$ cat config.mk
export PLATFORM = ihp-sg13g2
export DESIGN_NAME = key_stream_loader_flat
export DESIGN_NICKNAME = d
export VERILOG_FILES = /design/src/rtl/key_loader_pkg.sv /design/src/rtl/key_stream_loader_if.sv /design/src/rtl/key_chunk_shifter.sv /design/src/rtl/key_stream_loader.sv /design/src/flat_wrapper.sv
export SDC_FILE = /design/constraint.sdc
export NUM_CORES = 1
export LEC_CHECK = 0
export BUFFER_PORTS_ARGS = -buffer_cell sg13g2_buf_2
export CORE_UTILIZATION = 61
export DETAILED_ROUTE_END_ITERATION = 7
export PLACE_DENSITY_LB_ADDON = 0.1
export SLEW_MARGIN = 20
export SYNTH_ARGS = -nofsm -noshare
export SYNTH_HDL_FRONTEND = slang
export SYNTH_SLANG_ARGS = --single-unit
$ cat constraint.sdc
create_clock -name clk -period 3.1 [get_ports clk]
set_clock_uncertainty 0.05 [all_clocks]
set_input_delay 0.62 -clock clk [delete_from_list [all_inputs] [get_ports clk]]
set_output_delay 0.62 -clock clk [all_outputs]
set_load 0.01 [all_outputs]
$ cat src/rtl/key_loader_pkg.sv
// Shared types and sizing helpers for the key stream loader.
package key_loader_pkg;

    localparam int unsigned CHECKSUM_W = 8;

    typedef enum logic [2:0] {
        IDLE,
        LOAD,
        CHK,
        ACTIVE,
        ERROR,
        LOCKOUT
    } state_e;

    function automatic int unsigned nchunk(input int unsigned key_w, input int unsigned chunk_w);
        return key_w / chunk_w;
    endfunction

endpackage

$ cat src/rtl/key_stream_loader_if.sv
// Valid/ready chunk stream carrying key chunks and the trailing checksum chunk.
interface key_stream_loader_if
    import key_loader_pkg::*;
#(
    parameter int unsigned CHUNK_W = CHECKSUM_W
);
    logic               in_valid;
    logic [CHUNK_W-1:0] in_data;
    logic               in_ready;

    modport master (output in_valid, output in_data, input in_ready);
    modport slave  (input in_valid, input in_data, output in_ready);
endinterface

$ cat src/rtl/key_chunk_shifter.sv
// MSB-first chunk shift register with running XOR checksum and chunk counter.
module key_chunk_shifter
    import key_loader_pkg::*;
#(
    parameter int unsigned KEY_W   = 16,
    parameter int unsigned CHUNK_W = CHECKSUM_W
) (
    input  logic               clk,
    input  logic               rst_n,
    input  logic               clr,
    input  logic               shift_en,
    input  logic [CHUNK_W-1:0] din,
    output logic [KEY_W-1:0]   key,
    output logic [CHUNK_W-1:0] acc,
    output logic               done_c
);
    localparam int unsigned NCHUNK = nchunk(KEY_W, CHUNK_W);
    localparam int unsigned CNT_W  = $clog2(NCHUNK + 1);

    logic [CNT_W-1:0] cnt;

    always_ff @(posedge clk) begin
        if (!rst_n || clr) begin
            key <= '0;
            acc <= '0;
            cnt <= '0;
        end else if (shift_en) begin
            key <= (key << CHUNK_W) | KEY_W'(din);
            acc <= acc ^ din;
            cnt <= cnt + CNT_W'(1);
        end
    end

    // High while the next accepted chunk is the last key chunk.
    assign done_c = (cnt == CNT_W'(NCHUNK - 1));

endmodule

$ cat src/rtl/key_stream_loader.sv
// Key delivery front end: assembles streamed key chunks, verifies the XOR checksum,
// and exposes the key only once verified. Define KEY_LOCKOUT_EN for failed-load lockout.
module key_stream_loader
    import key_loader_pkg::*;
#(
    parameter int unsigned KEY_W    = 16,
    parameter int unsigned CHUNK_W  = CHECKSUM_W,
    parameter int unsigned MAX_FAIL = 3
) (
    input  logic                      clk,
    input  logic                      rst_n,
    input  logic                      load_start,
    key_stream_loader_if.slave        stream,
    output logic [KEY_W-1:0]          key_out,
    output logic                      key_valid,
    output logic                      load_err,
    output logic                      busy
);
    if ((KEY_W % CHUNK_W) != 0 || KEY_W < CHUNK_W || MAX_FAIL == 0) begin : g_cfg_err
        $error("key_stream_loader: KEY_W must be a multiple of CHUNK_W and MAX_FAIL nonzero");
    end

    state_e             state;
    logic               in_ready_q;
    logic [KEY_W-1:0]   sh_key;
    logic [CHUNK_W-1:0] sh_acc;
    logic               sh_done_c;
    logic               accept_c;
    logic               restart_c;
    logic               shift_c;

`ifdef KEY_LOCKOUT_EN
    localparam int unsigned FAIL_W = $clog2(MAX_FAIL + 1);
    logic [FAIL_W-1:0] fail_cnt;
    logic              lock_c;

    // This failure is the one that exhausts the allowance.
    assign lock_c    = (fail_cnt == FAIL_W'(MAX_FAIL - 1));
    assign restart_c = load_start && (state != LOCKOUT);
`else
    assign restart_c = load_start;
`endif

    assign stream.in_ready = in_ready_q;
    assign accept_c        = stream.in_valid && in_ready_q;
    assign shift_c         = accept_c && !restart_c && (state == LOAD);

    key_chunk_shifter #(
        .KEY_W   (KEY_W),
        .CHUNK_W (CHUNK_W)
    ) u_shifter (
        .clk      (clk),
        .rst_n    (rst_n),
        .clr      (restart_c),
        .shift_en (shift_c),
        .din      (stream.in_data),
        .key      (sh_key),
        .acc      (sh_acc),
        .done_c   (sh_done_c)
    );

    // Control FSM; a restart overrides any handshake in the same cycle.
    always_ff @(posedge clk) begin
        if (!rst_n) begin
            state      <= IDLE;
            key_out    <= '0;
            key_valid  <= 1'b0;
            load_err   <= 1'b0;
            in_ready_q <= 1'b0;
            busy       <= 1'b0;
`ifdef KEY_LOCKOUT_EN
            fail_cnt   <= '0;
`endif
        end else if (restart_c) begin
            state      <= LOAD;
            key_out    <= '0;
            key_valid  <= 1'b0;
            load_err   <= 1'b0;
            in_ready_q <= 1'b1;
            busy       <= 1'b1;
        end else begin
            case (state)
                LOAD: begin
                    if (accept_c && sh_done_c) begin
                        state <= CHK;
                    end
                end
                CHK: begin
                    if (accept_c) begin
                        in_ready_q <= 1'b0;
                        busy       <= 1'b0;
                        if (stream.in_data == sh_acc) begin
                            state     <= ACTIVE;
                            key_out   <= sh_key;
                            key_valid <= 1'b1;
`ifdef KEY_LOCKOUT_EN
                            fail_cnt  <= '0;
`endif
                        end else begin
                            load_err <= 1'b1;
`ifdef KEY_LOCKOUT_EN
                            fail_cnt <= fail_cnt + FAIL_W'(1);
                            state    <= lock_c ? LOCKOUT : ERROR;
`else
                            state    <= ERROR;
`endif
                        end
                    end
                end
                default: begin
                end
            endcase
        end
    end

endmodule

$ cat src/flat_wrapper.sv
// flat-port wrapper written by rule: the top's interface ports become plain ports
module key_stream_loader_flat import key_loader_pkg::*;
#(
    parameter int unsigned KEY_W    = 16,
    parameter int unsigned CHUNK_W  = CHECKSUM_W,
    parameter int unsigned MAX_FAIL = 3
)
  (clk, rst_n, load_start, key_out, key_valid, load_err, busy, stream_in_valid, stream_in_data, stream_in_ready);
  key_stream_loader_if #(.CHUNK_W(CHUNK_W)) stream_i ();
  input  logic clk;
  input  logic rst_n;
  input  logic load_start;
  output logic [KEY_W-1:0] key_out;
  output logic key_valid;
  output logic load_err;
  output logic busy;
  input wire logic [$bits(stream_i.in_valid)-1:0] stream_in_valid;
  input wire logic [$bits(stream_i.in_data)-1:0] stream_in_data;
  output wire logic [$bits(stream_i.in_ready)-1:0] stream_in_ready;
  assign stream_i.in_valid = stream_in_valid;
  assign stream_i.in_data = stream_in_data;
  assign stream_in_ready = stream_i.in_ready;
  key_stream_loader #(.KEY_W(KEY_W), .CHUNK_W(CHUNK_W), .MAX_FAIL(MAX_FAIL)) u_core (.clk(clk), .rst_n(rst_n), .load_start(load_start), .stream(stream_i), .key_out(key_out), .key_valid(key_valid), .load_err(load_err), .busy(busy));
endmodule
$ cat ihp-sg13g2_excerpts/config.mk
# From ihp-sg13g2/config.mk (excerpt)
# The design's config.mk overrides what is set with ?=.
export DONT_USE_CELLS += \
sg13g2_lgcp_1 \
sg13g2_sighold \
sg13g2_slgcp_1 \
sg13g2_dfrbp_2
export CORE_MARGIN ?= 17.5
export PLACE_DENSITY ?= 0.65
export MIN_ROUTING_LAYER    ?= Metal2
export MAX_ROUTING_LAYER    ?= Metal5
$ cat ihp-sg13g2_excerpts/tech.lef
# From ihp-sg13g2/lef/sg13g2_tech.lef (excerpt)
LAYER Metal1
  TYPE ROUTING ;
  DIRECTION HORIZONTAL ;
  PITCH 0.42 ;
  WIDTH 0.16 ;
END Metal1
LAYER Metal2
  TYPE ROUTING ;
  DIRECTION VERTICAL ;
  PITCH 0.48 ;
  WIDTH 0.20 ;
END Metal2
LAYER Metal3
  TYPE ROUTING ;
  DIRECTION HORIZONTAL ;
  PITCH 0.42 ;
  WIDTH 0.20 ;
END Metal3
LAYER Metal4
  TYPE ROUTING ;
  DIRECTION VERTICAL ;
  PITCH 0.48 ;
  WIDTH 0.20 ;
END Metal4
LAYER Metal5
  TYPE ROUTING ;
  DIRECTION HORIZONTAL ;
  PITCH 0.42 ;
  WIDTH 0.20 ;
END Metal5
# From ihp-sg13g2/lef/sg13g2_stdcell.lef (excerpt)
SITE CoreSite
  CLASS CORE ;
  SIZE 0.48 BY 3.78 ;
END CoreSite
$ cat ihp-sg13g2_excerpts/setRC.tcl
# From ihp-sg13g2/setRC.tcl (excerpt)
# kohm/um and pF/um, for estimates until the routed wires are extracted.
set_layer_rc -layer Metal2 -resistance 2.53519E-03 -capacitance 1.69121E-04
set_layer_rc -layer Metal3 -resistance 1.54329E-03 -capacitance 1.82832E-04
set_layer_rc -layer Metal4 -resistance 6.31424E-04 -capacitance 1.66454E-04
set_layer_rc -layer Metal5 -resistance 6.84051E-04 -capacitance 8.57431E-05
set_wire_rc -signal -resistance 2.07259E-03 -capacitance 1.73072E-04
set_wire_rc -clock -resistance 2.48603E-03 -capacitance 1.44812E-04
$ cat ihp-sg13g2_excerpts/cells.lib
/* An excerpt, not the whole library; the values are those that the flow read. It holds, for a
   selection of cell families, the type with the most total area after synthesis of the first run.
   It also covers part of the worst setup path after layout of the first run. Some of that path's
   arcs have their delay table, in full. Further tables are examples, with their first few index
   points only. Other cells, attributes and tables are omitted. */
/* ihp-sg13g2/lib/sg13g2_stdcell_typ_1p20V_25C.lib */
library (sg13g2_stdcell_typ_1p20V_25C) {
  delay_model : table_lookup;
  capacitive_load_unit (1,pf);
  leakage_power_unit : "1pW";
  time_unit : "1ns";
  voltage_unit : "1V";
  input_threshold_pct_fall : 50;
  input_threshold_pct_rise : 50;
  nom_temperature : 25;
  nom_voltage : 1.2;
  output_threshold_pct_fall : 50;
  output_threshold_pct_rise : 50;
  slew_lower_threshold_pct_fall : 20;
  slew_lower_threshold_pct_rise : 20;
  slew_upper_threshold_pct_fall : 80;
  slew_upper_threshold_pct_rise : 80;
  operating_conditions (sg13g2_stdcell_typ_1p20V_25C) {
    process : 1;
    temperature : 25;
    voltage : 1.2;
  }
  lu_table_template (TIMING_DELAY_7x7ds1) {
    variable_1 : input_net_transition;
    variable_2 : total_output_net_capacitance;
  }
  power_lut_template (passive_POWER_7x1ds1) {
    variable_1 : input_transition_time;
  }
  cell (sg13g2_buf_1) {
    area : 7.2576;
    pin (X) {
      direction : "output";
      function : "A";
      timing () {
        related_pin : "A";
        timing_sense : positive_unate;
        timing_type : combinational;
        cell_fall (TIMING_DELAY_7x7ds1) {
          index_1 ("0.0186, 0.0966, 0.174, 0.3294, 0.6408, 1.263, 2.5074");
          index_2 ("0.001, 0.0234, 0.039, 0.0648, 0.108, 0.18, 0.3");
          values ( \
            "0.0526983, 0.107891, 0.142774, 0.200168, 0.296146, 0.455843, 0.722237", \
            "0.0854813, 0.142136, 0.177085, 0.234525, 0.330515, 0.491617, 0.756459", \
            "0.105421, 0.163464, 0.198522, 0.256115, 0.352066, 0.511884, 0.778005", \
            "0.132725, 0.194589, 0.229552, 0.287209, 0.383192, 0.54323, 0.809102", \
            "0.16867, 0.237272, 0.27227, 0.32979, 0.425438, 0.585066, 0.851331", \
            "0.212305, 0.292907, 0.329177, 0.387075, 0.482603, 0.641712, 0.908017", \
            "0.262584, 0.362418, 0.402889, 0.463657, 0.559591, 0.719389, 0.985341" \
          );
        }
      }
    }
    pin (A) {
      direction : "input";
      capacitance : 0.00226339;
    }
  }
  cell (sg13g2_dfrbpq_1) {
    area : 48.9888;
    cell_leakage_power : 510.516;
    pin (Q) {
      direction : "output";
      function : "IQ";
    }
    pin (CLK) {
      direction : "input";
      capacitance : 0.00276968;
      internal_power () {
        rise_power (passive_POWER_7x1ds1) {
          index_1 ("0.0186, 0.0966, 0.174");
          values ( \
            "0.0110468, 0.0106605, 0.0106869" \
          );
        }
      }
    }
    pin (D) {
      direction : "input";
      capacitance : 0.00141962;
    }
    pin (RESET_B) {
      direction : "input";
      capacitance : 0.00508666;
    }
    ff (IQ,IQN) {
      clear : "RESET_B'";
      clocked_on : "CLK";
      next_state : "D";
    }
  }
  cell (sg13g2_mux2_1) {
    area : 18.144;
    cell_leakage_power : 246.339;
    pin (X) {
      direction : "output";
      function : "(!S*A0)+(S*A1)";
    }
    pin (A0) {
      direction : "input";
      capacitance : 0.00278055;
    }
    pin (A1) {
      direction : "input";
      capacitance : 0.00288461;
    }
    pin (S) {
      direction : "input";
      capacitance : 0.00505031;
    }
  }
  cell (sg13g2_nand2_1) {
    area : 7.2576;
    cell_leakage_power : 81.2456;
    pin (Y) {
      direction : "output";
      function : "!(A*B)";
    }
    pin (A) {
      direction : "input";
      capacitance : 0.00288593;
    }
    pin (B) {
      direction : "input";
      capacitance : 0.00297812;
    }
  }
  cell (sg13g2_nand4_1) {
    area : 10.8864;
    pin (Y) {
      direction : "output";
      function : "!(A*B*C*D)";
      timing () {
        related_pin : "B";
        timing_sense : negative_unate;
        timing_type : combinational;
        cell_fall (TIMING_DELAY_7x7ds1) {
          index_1 ("0.0186, 0.0966, 0.174, 0.3294, 0.6408, 1.263, 2.5074");
          index_2 ("0.001, 0.0234, 0.039, 0.0648, 0.108, 0.18, 0.3");
          values ( \
            "0.0712232, 0.249198, 0.371532, 0.573904, 0.912287, 1.4768, 2.41725", \
            "0.0971045, 0.281225, 0.404159, 0.607289, 0.945852, 1.51009, 2.45048", \
            "0.115536, 0.311595, 0.435433, 0.638403, 0.97753, 1.54208, 2.48256", \
            "0.142168, 0.366828, 0.495835, 0.701153, 1.0408, 1.60588, 2.54714", \
            "0.179651, 0.458491, 0.602686, 0.821321, 1.16821, 1.73442, 2.67545", \
            "0.235331, 0.597597, 0.774187, 1.02576, 1.4034, 1.98936, 2.93715", \
            "0.322433, 0.80121, 1.02814, 1.34115, 1.78887, 2.44142, 3.4374" \
          );
        }
      }
    }
    pin (A) {
      direction : "input";
      capacitance : 0.00287103;
    }
    pin (B) {
      direction : "input";
      capacitance : 0.00301034;
    }
    pin (C) {
      direction : "input";
      capacitance : 0.00302907;
    }
    pin (D) {
      direction : "input";
      capacitance : 0.00299934;
    }
  }
  cell (sg13g2_xor2_1) {
    area : 14.5152;
    cell_leakage_power : 184.817;
    pin (X) {
      direction : "output";
      function : "(A^B)";
    }
    pin (A) {
      direction : "input";
      capacitance : 0.00574527;
    }
    pin (B) {
      direction : "input";
      capacitance : 0.00513561;
    }
  }
}
The excerpt's cells in the synthesized netlist of the first run:

Cells by type
* dfrbpq_1: count 48, area of all instances 2351.5 sq um
* mux2_1: count 16, area of all instances 290.3 sq um
* nand2_1: count 35, area of all instances 254.0 sq um
* xor2_1: count 17, area of all instances 246.8 sq um
* buf_1: count 8, area of all instances 58.1 sq um
* nand4_1: count 2, area of all instances 21.8 sq um
* other types (18): count 82, area of all instances 780.2 sq um
* total: count 208, area of all instances 4002.6 sq um

Worst setup path after layout of the first run, arc by arc:

Loads are pin plus wire capacitance. Wire resistance can move a delay away from a plain table lookup.

* kind: input port to flip-flop
* input arrival: 0.6200 ns

Arc by arc
* buf_2: timing arc A -> X, edges fall -> fall, wire delay to the input 0.0000 ns, input transition 0.0001 ns, output load 0.0099 pF, cell delay 0.0642 ns, arrival at the output 0.6843 ns
* xor2_1: timing arc A -> X, edges fall -> fall, wire delay to the input 0.0001 ns, input transition 0.0270 ns, output load 0.0044 pF, cell delay 0.1001 ns, arrival at the output 0.7845 ns
* nor3_1: timing arc A -> Y, edges fall -> rise, wire delay to the input 0.0000 ns, input transition 0.0536 ns, output load 0.0087 pF, cell delay 0.1565 ns, arrival at the output 0.9410 ns
* nand4_1: timing arc B -> Y, edges rise -> fall, wire delay to the input 0.0001 ns, input transition 0.1452 ns, output load 0.0517 pF, cell delay 0.5224 ns, arrival at the output 1.4634 ns
* buf_1: timing arc A -> X, edges fall -> fall, wire delay to the input 0.0017 ns, input transition 0.5776 ns, output load 0.0453 pF, cell delay 0.2775 ns, arrival at the output 1.7426 ns
* mux2_1: timing arc S -> X, edges fall -> rise, wire delay to the input 0.0000 ns, input transition 0.1487 ns, output load 0.0062 pF, cell delay 0.1790 ns, arrival at the output 1.9217 ns
* nor2b_1: timing arc B_N -> Y, edges rise -> rise, wire delay to the input 0.0001 ns, input transition 0.0437 ns, output load 0.0020 pF, cell delay 0.0882 ns, arrival at the output 2.0100 ns

* arrival time: 2.0100 ns
* data required time: 3.1550 ns
* slack: 1.1450 ns

==> results of run 1 <==
final timing paths:
check                         start                 to  depth (start not counted)
setup / recovery  stream_in_data[1]  u_core.key_out[7]                          7
hold / removal      u_core.load_err    u_core.load_err                          2
setup reg to reg    u_core.state[0]  u_core.key_out[7]                          6
hold reg to reg     u_core.load_err    u_core.load_err                          2
layer usage:
layer	wire length [um]	up-vias	GRT usage (%)
Metal1	-	839	-
Metal2	3140	603	16.2
Metal3	2400	17	9.30
Metal4	76	0	0
Metal5	0	-	0
tightest hold or removal path: stages (launching register included):
cell and delay [ns]:
dfrbpq_1 0.18, a21oi_1 0.04, nor2_1 0.03
through the flow:
step           hold WS (ns)  area [um2]  worst slack (ns)  std cells
2_1_floorplan         0.227        4340              1.54        255
3_3_place_gp          0.222        4580             0.955        286
3_5_place_dp          0.232        4580             0.884        286
4_1_cts               0.245        4710              1.14        295
5_1_grt               0.257        4710              1.02        295
6_report              0.240        4710              1.15        295
power by group through the flow:
| stage | combinational, mW | sequential, mW | clock (mW) |
|---|---|---|---|
| after floorplan | 0.0221 | 0.850 | 0 |
| after global placement | 0.0325 | 0.850 | 0 |
| after detailed placement | 0.0326 | 0.851 | 0 |
| after CTS | 0.0327 | 0.839 | 0.241 |
| after global routing | 0.0382 | 0.838 | 0.265 |
| final | 0.0335 | 0.840 | 0.231 |
area by class of cell:
cell class	instances	area, um2
fillers	290	1690
clock buffers	9	131
inverters	4	21.8
repair buffers	43	368
flip-flops and latches	48	2350
tie cells	48	348
multi-input cells	143	1490
registers in the layout (all words and copies together) (netlist names):
register / count
u_core.key_out: 16
u_core.u_shifter.key: 16
u_core.u_shifter.acc: 8
u_core.state: 3
u_core.u_shifter.cnt: 2
u_core.busy: 1
u_core.key_valid: 1
u_core.load_err: 1
cells in the final DEF (no fill, tap or decap), types with 2 or more instances in the layout:
| master | n |
|---|---|
| nor2b_1 | 17 |
| mux2_1 | 16 |
| dfrbpq_1 | 48 |
| a21oi_1 | 22 |
| nand3b_1 | 2 |
| nor2_1 | 15 |
| xor2_1 | 17 |
| buf_4 | 9 |
| nor3_2 | 2 |
| inv_1 | 4 |
| nand4_1 | 2 |
| o21ai_1 | 3 |
| tiehi | 48 |
| or2_1 | 2 |
| buf_1 | 12 |
| nor3_1 | 2 |
| nand2_1 | 35 |
| buf_2 | 31 |
| nand2b_1 | 3 |
cells by family after synthesis:
group	Yosys count
multiplexers	16
AO/OA/AOI/OAI	26
flip-flops	48
buffers and inverters	16
XOR/XNOR	18
AND/OR/NAND/NOR	83
other	1
==> metrics.cfg, run 1 <==
[final_layout]
fin_util_pct = 73.6
antenna_cells = 0
layout.nets = 309
area_delta_synth_final_pct = 17.6
drive_above_1_share_pct = 14.9

[cts]
numCtsBuffers = 9
clock_path_buffers = 2
htree_levels = 3
cts_tree = built
root_buffer = buf_4
ctsHoldBuffers = 0
cts_setup_buffers = 0
cts.sinks = 48
clock_latency_ns = 0.23
post_cts_resized = 0
cts.clk_slew.worst_paths_ns = 0.04

[detailed_routing]
drtPass1Iterations = 4
wl_per_cell_um = 19.1
ant_nets = 0
viasPerCell = 4.95
drt_iter0_drc = 44
dr_total_vias = 1459
drc = 0
wl_um = 5620

[critical_path]
worst-path-max-fanout = 8
crit_type = in2reg
cp_top_family = simple AND/OR/NAND/NOR gates
crit_path_top_delay_cell = nand4_1
rrSetupSlack_ns = 1.36
crit_arrival_ns = 2.01
cp.required_ns = 3.16
path_cells = buf_2, xor2_1, nor3_1, nand4_1, buf_1, mux2_1, nor2b_1
start_kind = input pin
end_kind = flop
max_stage_delay_ns = 0.52
timing.critical_path.buf_inv = 2

[yosys]
synth.most_common_cell = dfrbpq_1
muxShareOfSynthArea_pct = 7.25
yosysTopAreaCellShare_pct = 58.7
seq_area_frac_synth_pct = 58.7
synth_warnings = 1
yosys-top-cells-area = dfrbpq_1 59%, mux2_1 7.3%, nand2_1 6.3%
synth-seq-cells = 48
synth_area_mm2 = 0.00400
syn_avg_cell_area_um2 = 19.2
synth_area_leader_cell = dfrbpq_1
synth_comb_area_leader = simple AND/OR/NAND/NOR gates
synth-main-ff-cell = dfrbpq_1
yosysUniqueCellTypes = 24
synth_xor_area_share_pct = 6.53
synthTopCellsByCount = 48 x dfrbpq_1, 35 x nand2_1, 22 x a21oi_1, 17 x nor2b_1, 17 x xor2_1
synth_compound_area_share_pct = 6.03
synth-simple-area-share_pct = 17.4
syn_inst = 208

[die]
coreArea_mm2 = 0.00640
fp-row-count = 21
nWellTaps = 0
die_h_um = 116
io_pins = 32
fp.dieArea_mm2 = 0.0135
initial_core_util_pct = 62.5
die_width_um = 116

[sta]
drv_fanout = 0
rsz0062_at_grt = no
fin_crit_ns = 1.95
slew_headroom_pct = 77.0
hold_viol = 0
setup_viol = 0
fmax_mhz = 512
finalCritPeriodShare_pct = 63.1
finalSetupTns_ns = 0
worst_slew_pin_slew_ns = 0.578
slew_violations = 0

[pwr]
seqPwrFrac_pct = 76.1
power.switching_uw = 148
clkPwrFrac_pct = 20.9
max-vdd-ir-drop_mv = 3.52
internal_power_uw = 956
p_per_area_mw_per_mm2 = 234
finalPower_mw = 1.10
p_leak_nw = 129
netSwitchingFraction_pct = 13.4
combPwrFrac_pct = 3.0

[hold_path]
hold_class = reg2reg

[outcome]
status = finished clean

[grt]
grtUsageTotal_pct = 6.14
grt_first_pass_wirelength_um = 9040
grt_max_degree = 9
antenna_found_initial = 0
grt-ovfl-total = 0
grt_pass1_vias = 1552

[placement]
gp_congestion = 0.472
hpwl_um = 4530
numPortBuffers = 31

[flow_run]
maxCapViolations = 0

No activity file was read; power rests on OpenSTA's default activity.
==> run 2: changes to the inputs <==
--- a/config.mk
+++ b/config.mk
@@ -5,8 +5,9 @@
 export SDC_FILE = /design/constraint.sdc
 export NUM_CORES = 1
 export LEC_CHECK = 0
+export ABC_AREA = 1
 export BUFFER_PORTS_ARGS = -buffer_cell sg13g2_buf_2
-export CORE_UTILIZATION = 61
+export CORE_UTILIZATION = 57
 export DETAILED_ROUTE_END_ITERATION = 7
 export PLACE_DENSITY_LB_ADDON = 0.1
 export SLEW_MARGIN = 20
==> constraint.sdc (replaced) <==
create_clock -name clk -period 1.85 [get_ports clk]
set_clock_uncertainty 0.05 [all_clocks]
set_input_delay 0.37 -clock clk [delete_from_list [all_inputs] [get_ports clk]]
set_output_delay 0.37 -clock clk [all_outputs]
set_load 0.01 [all_outputs]
==> run 2 against run 1 <==
Net effect:
- via count rose by 32%
- hold slack gained 0.0055 ns
- final cell count grew 24%
- sequential power rose by 68%
- count of clock-buffer cells in the layout unchanged
==> metrics.cfg, run 2 <==
[detailed_routing]
drc = 0  ; unchanged
viasPerCell = 5.26  ; was 4.95
dr_total_vias = 1925  ; was 1459
wl_metal2_um = 3830  ; was 3140 um
wl_metal3_um = 2740  ; was 2400 um
wl_per_cell_um = 18.7  ; was 19.1 um
wl_um = 6850  ; was 5620 um
drtPass1Iterations = 4  ; unchanged
routed-wl-metal4_um = 286  ; was 76 um
ant_nets = 0  ; unchanged
drt_iter0_drc = 121  ; was 44

[die]
coreArea_mm2 = 0.00719  ; was 0.00640 mm2
die_h_um = 122  ; was 116 um
die_width_um = 122  ; was 116 um
io_pins = 32  ; unchanged
initial_core_util_pct = 60.1  ; was 62.5%
nWellTaps = 0  ; unchanged
fp.dieArea_mm2 = 0.0149  ; was 0.0135 mm2
fp-row-count = 22  ; was 21

[flow_run]
maxCapViolations = 0  ; unchanged

[pwr]
p_leak_nw = 152  ; was 129 nW
clkPwrFrac_pct = 20.9  ; about the same
max-vdd-ir-drop_mv = 3.25  ; was 3.52 mV
power.switching_uw = 267  ; was 148 uW
netSwitchingFraction_pct = 14.3  ; was 13.4%
combPwrFrac_pct = 3.9  ; was 3.0%
internal_power_mw = 1.61  ; was 956 uW
p_per_area_mw_per_mm2 = 367  ; was 234 mW/mm2
seqPwrFrac_pct = 75.2  ; was 76.1%

[critical_path]
worstRegToRegCells = 9  ; was 6
path_cells = inv_2, nor3_2, nand2_2, nor2_2, nand4_1, buf_1, nand2_2, nand2_2, nor2b_2  ; was buf_2, xor2_1, nor3_1, nand4_1, buf_1, mux2_1, nor2b_1
r2r_start = u_core.state[1]  ; was u_core.state[0]
cp.required_ns = 1.91  ; was 3.16 ns
worst-path-max-fanout = 6  ; was 8
crit_path_top_delay_cell = nand4_1  ; unchanged
crit_type = reg2reg  ; was in2reg
max_stage_delay_ns = 0.28  ; was 0.52 ns
start_kind = flop  ; was input pin
r2r_end = u_core.key_out[11]  ; was u_core.key_out[7]
rrSetupSlack_ns = 0.42  ; was 1.36 ns
end_kind = flop  ; unchanged
crit_arrival_ns = 1.49  ; was 2.01 ns
path_common_cell = nand2_2

[yosys]
syn_avg_cell_area_um2 = 15.9  ; was 19.2 um2
synth-main-ff-cell = dfrbpq_1  ; unchanged
syn_inst = 271  ; was 208
yosysTopAreaCellShare_pct = 54.5  ; was 58.7%
synth.most_common_cell = dfrbpq_1  ; unchanged
synthTopCellsByCount = 48 x dfrbpq_1, 44 x inv_1, 33 x a21oi_1, 26 x nand2_1, 25 x o21ai_1  ; was 48 x dfrbpq_1, 35 x nand2_1, 22 x a21oi_1, 17 x nor2b_1, 17 x xor2_1
synth_area_leader_cell = dfrbpq_1  ; unchanged
yosys-top-cells-area = dfrbpq_1 54%, a21oi_1 6.9%, inv_1 5.5%  ; was dfrbpq_1 59%, mux2_1 7.3%, nand2_1 6.3%
yosysUniqueCellTypes = 23  ; was 24
seq_area_frac_synth_pct = 54.5  ; was 58.7%
synth_area_mm2 = 0.00432  ; was 0.00400 mm2
synth_warnings = 1  ; unchanged
synth-seq-cells = 48  ; unchanged

[grt]
antenna_found_initial = 0  ; unchanged
grt_first_pass_wirelength_um = 11200  ; was 9040 um
grt_pass1_vias = 1956  ; was 1552
grtUsageTotal_pct = 6.77  ; was 6.14%
grt_max_degree = 9  ; unchanged
grt-ovfl-total = 0  ; unchanged

[sta]
rsz0062_at_grt = no  ; unchanged
hold_viol = 0  ; unchanged
hold-worst-slack_ns = 0.245  ; was 0.240 ns
drv_fanout = 0  ; unchanged
fin_crit_ns = 1.43
finalCritPeriodShare_pct = 77.1
worst_slew_pin_slew_ns = 0.329  ; was 0.578 ns
slew_headroom_pct = 86.9  ; was 77.0%
slew_violations = 0  ; unchanged
fmax_mhz = 701
finalSetupTns_ns = 0  ; unchanged
setup_viol = 0  ; unchanged

[final_layout]
layout.nets = 380  ; was 309
drive_above_1_share_pct = 20.5  ; was 14.9%
reg_top3 = u_core.key_out: 16 flops, u_core.u_shifter.key: 16 flops, u_core.u_shifter.acc: 8 flops  ; unchanged
layout_common_cells = 48 x dfrbpq_1, 48 x tiehi, 44 x inv_1  ; was 48 x dfrbpq_1, 48 x tiehi, 35 x nand2_1
area_delta_synth_final_pct = 18.2  ; was 17.6%
antenna_cells = 0  ; unchanged

[hold_path]
min_from = u_core.u_shifter.cnt[1]  ; was u_core.load_err
min_to = u_core.u_shifter.cnt[1]  ; was u_core.load_err
hold_class = reg2reg  ; unchanged
whs_path_depth = 2  ; unchanged

[placement]
gp_congestion = 0.515  ; was 0.472
hpwl_um = 5460  ; was 4530 um
numPortBuffers = 31  ; unchanged

[cts]
clock_latency_ns = 0.23  ; about the same
cts_tree = built  ; unchanged
root_buffer = buf_4  ; unchanged
cts.clk_slew.worst_paths_ns = 0.05  ; was 0.04 ns
post_cts_resized = 0  ; unchanged
clock_path_buffers = 2  ; unchanged
cts_setup_buffers = 0  ; unchanged
htree_levels = 3  ; unchanged
numCtsBuffers = 9  ; unchanged
cts.sinks = 48  ; unchanged
ctsHoldBuffers = 0  ; unchanged

[outcome]
status = finished clean  ; unchanged

[run 2: changes by cell type in the layout (fill, tap and decap cells not counted), moves of 6 or more]
cell	change
nor2_1	-10
o21ai_1	+22
xnor2_1	+6
xor2_1	-16
a21oi_1	+11
nor2b_1	-8
nand2_1	-9
nor2b_2	+9
buf_1	+8
mux2_1	-16
nand4_1	+16
nand2_2	+18
inv_1	+40
[run 2: layout make-up]
cell class,instances,area (um2)
clock buffers,9,131
fillers,359,2080
inverters,45,247
multi-input cells,162,1570
flip-flops and latches,48,2350
tie cells,48,348
repair buffers,54,454
[run 2: routing by layer]
layer   part of all wire [%]  vias up  global-route usage, %
Metal5                     0        -                      0
Metal4                   4.2        0                  0.416
Metal3                    40       42                   9.73
Metal2                    56      832                   18.0
Metal1                     -     1051                      -
[run 2: worst max path at each step]
| stage | startpoint | to | slack [ns] | depth (start not counted) |
|---|---|---|---|---|
| 2_1_floorplan | stream_in_data[3] | u_core.key_out[10] | 0.58 | 6 |
| 3_3_place_gp | stream_in_data[6] | u_core.key_out[8] | 0.31 | 9 |
| 3_5_place_dp | stream_in_data[6] | u_core.key_out[8] | 0.23 | 9 |
| 4_1_cts | u_core.state[1] | u_core.key_out[11] | 0.38 | 9 |
| 5_1_grt | u_core.state[1] | u_core.key_out[0] | 0.26 | 9 |
| 6_report | u_core.state[1] | u_core.key_out[11] | 0.42 | 9 |
[run 2: cell families (layout without fill, tap and decap cells)]
kind of cell	after synthesis	count (layout)	share of synthesized area [%]
AOI/OAI and AO/OA	58	58	12.2
xor gates and xnor gates	8	8	2.69
buffers and inverters	60	108	8.91
DFF	48	48	54.5
other	1	48	0.168
and+or+nand+nor	96	96	21.6
[run 2: through the flow]
stage                     power (mW)  area [um2]  std cells  setup slack (ns)  util, %
after global routing            1.93        5100        366             0.260     71.0
after CTS                       1.88        5100        366             0.380     71.0
after global placement          1.50        4970        357             0.310     69.2
after detailed placement        1.50        4970        357             0.226     69.2
final                           1.88        5100        366             0.423     71.0
after floorplan                 1.47        4660        318             0.578        -
[run 2: power groups by stage]
stage | combinational (mW) | sequential (mW) | clock (mW)
global route | 0.0828 | 1.41 | 0.436
floorplan | 0.0459 | 1.43 | 0
finish | 0.0731 | 1.41 | 0.392
detailed placement | 0.0705 | 1.43 | 0
global placement | 0.0694 | 1.43 | 0
CTS | 0.0706 | 1.41 | 0.403
[run 2: worst max-delay path: cells and delay by family (launching register included)]
family | cells | cell delay, ns
and+or+nand+nor | 7 | 0.77
buffers and inverters | 2 | 0.27
DFF | 1 | 0.22
==> run 3: changes to the inputs <==
--- a/config.mk
+++ b/config.mk
@@ -7,7 +7,7 @@
 export LEC_CHECK = 0
 export ABC_AREA = 1
 export BUFFER_PORTS_ARGS = -buffer_cell sg13g2_buf_2
-export CORE_UTILIZATION = 57
+export CORE_UTILIZATION = 52
 export DETAILED_ROUTE_END_ITERATION = 7
 export PLACE_DENSITY_LB_ADDON = 0.1
 export SLEW_MARGIN = 20
==> constraint.sdc (replaced) <==
create_clock -name clk -period 1.3 [get_ports clk]
set_clock_uncertainty 0.05 [all_clocks]
set_input_delay 0.26 -clock clk [delete_from_list [all_inputs] [get_ports clk]]
set_output_delay 0.26 -clock clk [all_outputs]
set_load 0.01 [all_outputs]
==> run 3 against run 2 <==
Net effect:
- combinational power grew 45%
- sequential power grew 43%
- power grew 42%
- non-clock buffer count grew 13
- core utilization shrank 4.5 points
- hold slack lost 0.089 ns
- count of clock-buffer cells in the layout is the same
- sequential share of layout area shrank 1.2 points
- sequential cell count is the same
- register-to-register slack lost 0.32 ns
- critical path depth grew 1
- critical path type unchanged
- critical endpoint is now u_core.key_out[6]
- largest cell class unchanged
==> metrics.cfg, run 3 (synthesis gave the netlist of run 2 again) <==
[sta]
slew_headroom_pct = 93.0  ; was 86.9%
finalSetupTns_ns = 0  ; unchanged
finalCritPeriodShare_pct = 92.0  ; was 77.1%
rsz0062_at_grt = no  ; unchanged
setup_viol = 0  ; unchanged
hold_viol = 0  ; unchanged
worst_slew_pin_slew_ns = 0.175  ; was 0.329 ns
hold-worst-slack_ns = 0.156  ; was 0.245 ns
slew_violations = 0  ; unchanged
drv_fanout = 0  ; unchanged
fmax_mhz = 836  ; was 701 MHz
fin_crit_ns = 1.20  ; was 1.43 ns

[detailed_routing]
viasPerCell = 4.95  ; was 5.26
ant_nets = 0  ; unchanged
drtPass1Iterations = 4  ; unchanged
drt_iter0_drc = 68  ; was 121
wl_per_cell_um = 18.1  ; was 18.7 um
wl_um = 6870  ; was 6850 um
dr_total_vias = 1877  ; was 1925
drc = 0  ; unchanged

[final_layout]
layout.nets = 393  ; was 380
finalNonFillerCells = 379  ; was 366
antenna_cells = 0  ; unchanged
layout_common_cells = 48 x tiehi, 47 x dfrbpq_1, 44 x inv_1  ; was 48 x dfrbpq_1, 48 x tiehi, 44 x inv_1
area_delta_synth_final_pct = 21.6  ; was 18.2%
final_common_cell = tiehi
fill_cells = 410  ; was 359
reg_top3 = u_core.key_out: 16 flops, u_core.u_shifter.key: 16 flops, u_core.u_shifter.acc: 8 flops  ; unchanged
drive_above_1_share_pct = 22.4  ; was 20.5%

[grt]
grt_first_pass_wirelength_um = 11200  ; unchanged
grt_pass1_vias = 1908  ; was 1956
grt-ovfl-total = 0  ; unchanged
grt_max_degree = 9  ; unchanged
antenna_found_initial = 0  ; unchanged
grtUsageTotal_pct = 6.41  ; was 6.77%

[cts]
ctsHoldBuffers = 0  ; unchanged
root_buffer = buf_4  ; unchanged
clock_latency_ns = 0.23  ; about the same
cts_tree = built  ; unchanged
htree_levels = 3  ; unchanged
clock_path_buffers = 2  ; unchanged
cts.clk_slew.worst_paths_ns = 0.05  ; about the same
cts.sinks = 48  ; unchanged
numCtsBuffers = 9  ; unchanged

[critical_path]
crit_start = u_core.state[1]  ; unchanged
rrSetupSlack_ns = 0.10  ; was 0.42 ns
r2r_end = u_core.key_out[6]  ; was u_core.key_out[11]
crit_arrival_ns = 1.25  ; was 1.49 ns
crit_type = reg2reg  ; unchanged
cp.required_ns = 1.36  ; was 1.91 ns
start_kind = flop  ; unchanged
r2r_start = u_core.state[1]  ; unchanged
end_kind = flop  ; unchanged
worstRegToRegCells = 10  ; was 9
worst-path-max-fanout = 8  ; was 6
critical_path.endpoint = u_core.key_out[6]  ; was u_core.key_out[11]

[placement]
gp_congestion = 0.518  ; was 0.515
numPortBuffers = 31  ; unchanged
dp.cells = 365  ; was 357
hpwl_um = 5500  ; was 5460 um

[die]
initial_core_util_pct = 54.7  ; was 60.1%
coreArea_mm2 = 0.00789  ; was 0.00719 mm2
fp-row-count = 23  ; was 22
io_pins = 32  ; unchanged
fp.dieArea_mm2 = 0.0159  ; was 0.0149 mm2
nWellTaps = 0  ; unchanged
die_h_um = 126  ; was 122 um
die_width_um = 126  ; was 122 um

[pwr]
p_per_area_mw_per_mm2 = 507  ; was 367 mW/mm2
max-vdd-ir-drop_mv = 3.97  ; was 3.25 mV
p_leak_nw = 185  ; was 152 nW

[outcome]
status = finished clean  ; unchanged

[hold_path]
hold_class = in2reg  ; was reg2reg
whs_path_depth = 3  ; was 2

[flow_run]
maxCapViolations = 0  ; unchanged

-- run 3: changes by cell type in the layout (fill, tap and decap cells not counted), sizes merged --
cell	previous run	this run
buf	63	76
-- run 3: critical path, cell delays in order, from the launching register on --
cell and delay, ns:
dfrbpq_2 0.20, inv_2 0.03, nor3_2 0.13, nand2_2 0.08, nor2_2 0.08, nand4_1 0.11
buf_4 0.12, buf_4 0.11, nand2_1 0.05, nand2_1 0.06, nor2b_1 0.05
-- run 3: where the power goes --
part / total, mW / switching, mW / internal, mW
Combinational: 0.106 / 0.0715 / 0.0344
Sequential: 2.01 / 0.00393 / 2.00
Clock: 0.550 / 0.295 / 0.254
-- run 3: metrics by stage --
stage | utilization (%) | worst slack [ns] | total power [mW] | instance area (um2)
6_report | 66.5 | 0.104 | 2.66 | 5250
5_1_grt | 66.5 | 0.00492 | 2.75 | 5250
4_1_cts | 66.0 | 0.0477 | 2.69 | 5210
3_5_place_dp | 64.4 | 0.00171 | 2.14 | 5080
3_3_place_gp | 64.4 | 0.0153 | 2.14 | 5080
2_1_floorplan | - | 0.138 | 2.10 | 4660
-- run 3: what timing repair did --
| action | in CTS | in global routing |
|---|---|---|
| resized for setup | 0 | 1 |
| endpoints found under the setup margin | 0 | 6 |
| setup buffers | 0 | 5 |
-- run 3: worst min path at each step --
stage / from / endpoint / slack (ns)
after global routing: rst_n / u_core.state[0] / 0.15
after global placement: u_core.u_shifter.cnt[1] / u_core.u_shifter.cnt[1] / 0.23
after CTS: rst_n / u_core.state[0] / 0.15
after floorplan: u_core.u_shifter.cnt[1] / u_core.u_shifter.cnt[1] / 0.21
final: rst_n / u_core.state[0] / 0.16
after detailed placement: u_core.u_shifter.key[13] / u_core.u_shifter.key[13] / 0.23
-- run 3: per-layer routing --
metal   track usage, %  up-vias  share of wire [%]  routed length, um
Metal2            17.4      770                 57               3890
Metal1               -     1079                  -                  -
Metal5               0        -                  0                  0
Metal4               0        0                2.7                185
Metal3            9.21       28                 41               2800
-- run 3: area by class of cell --
class                           instances  area, um2  share of cell area [%]
Timing Repair Buffer                   67        595                    11.3
Sequential cell                        48       2350                    44.8
Clock buffer                            9        131                    2.49
Multi-Input combinational cell        162       1570                    30.0
Inverter                               45        247                    4.70
Tie cell                               48        348                    6.64
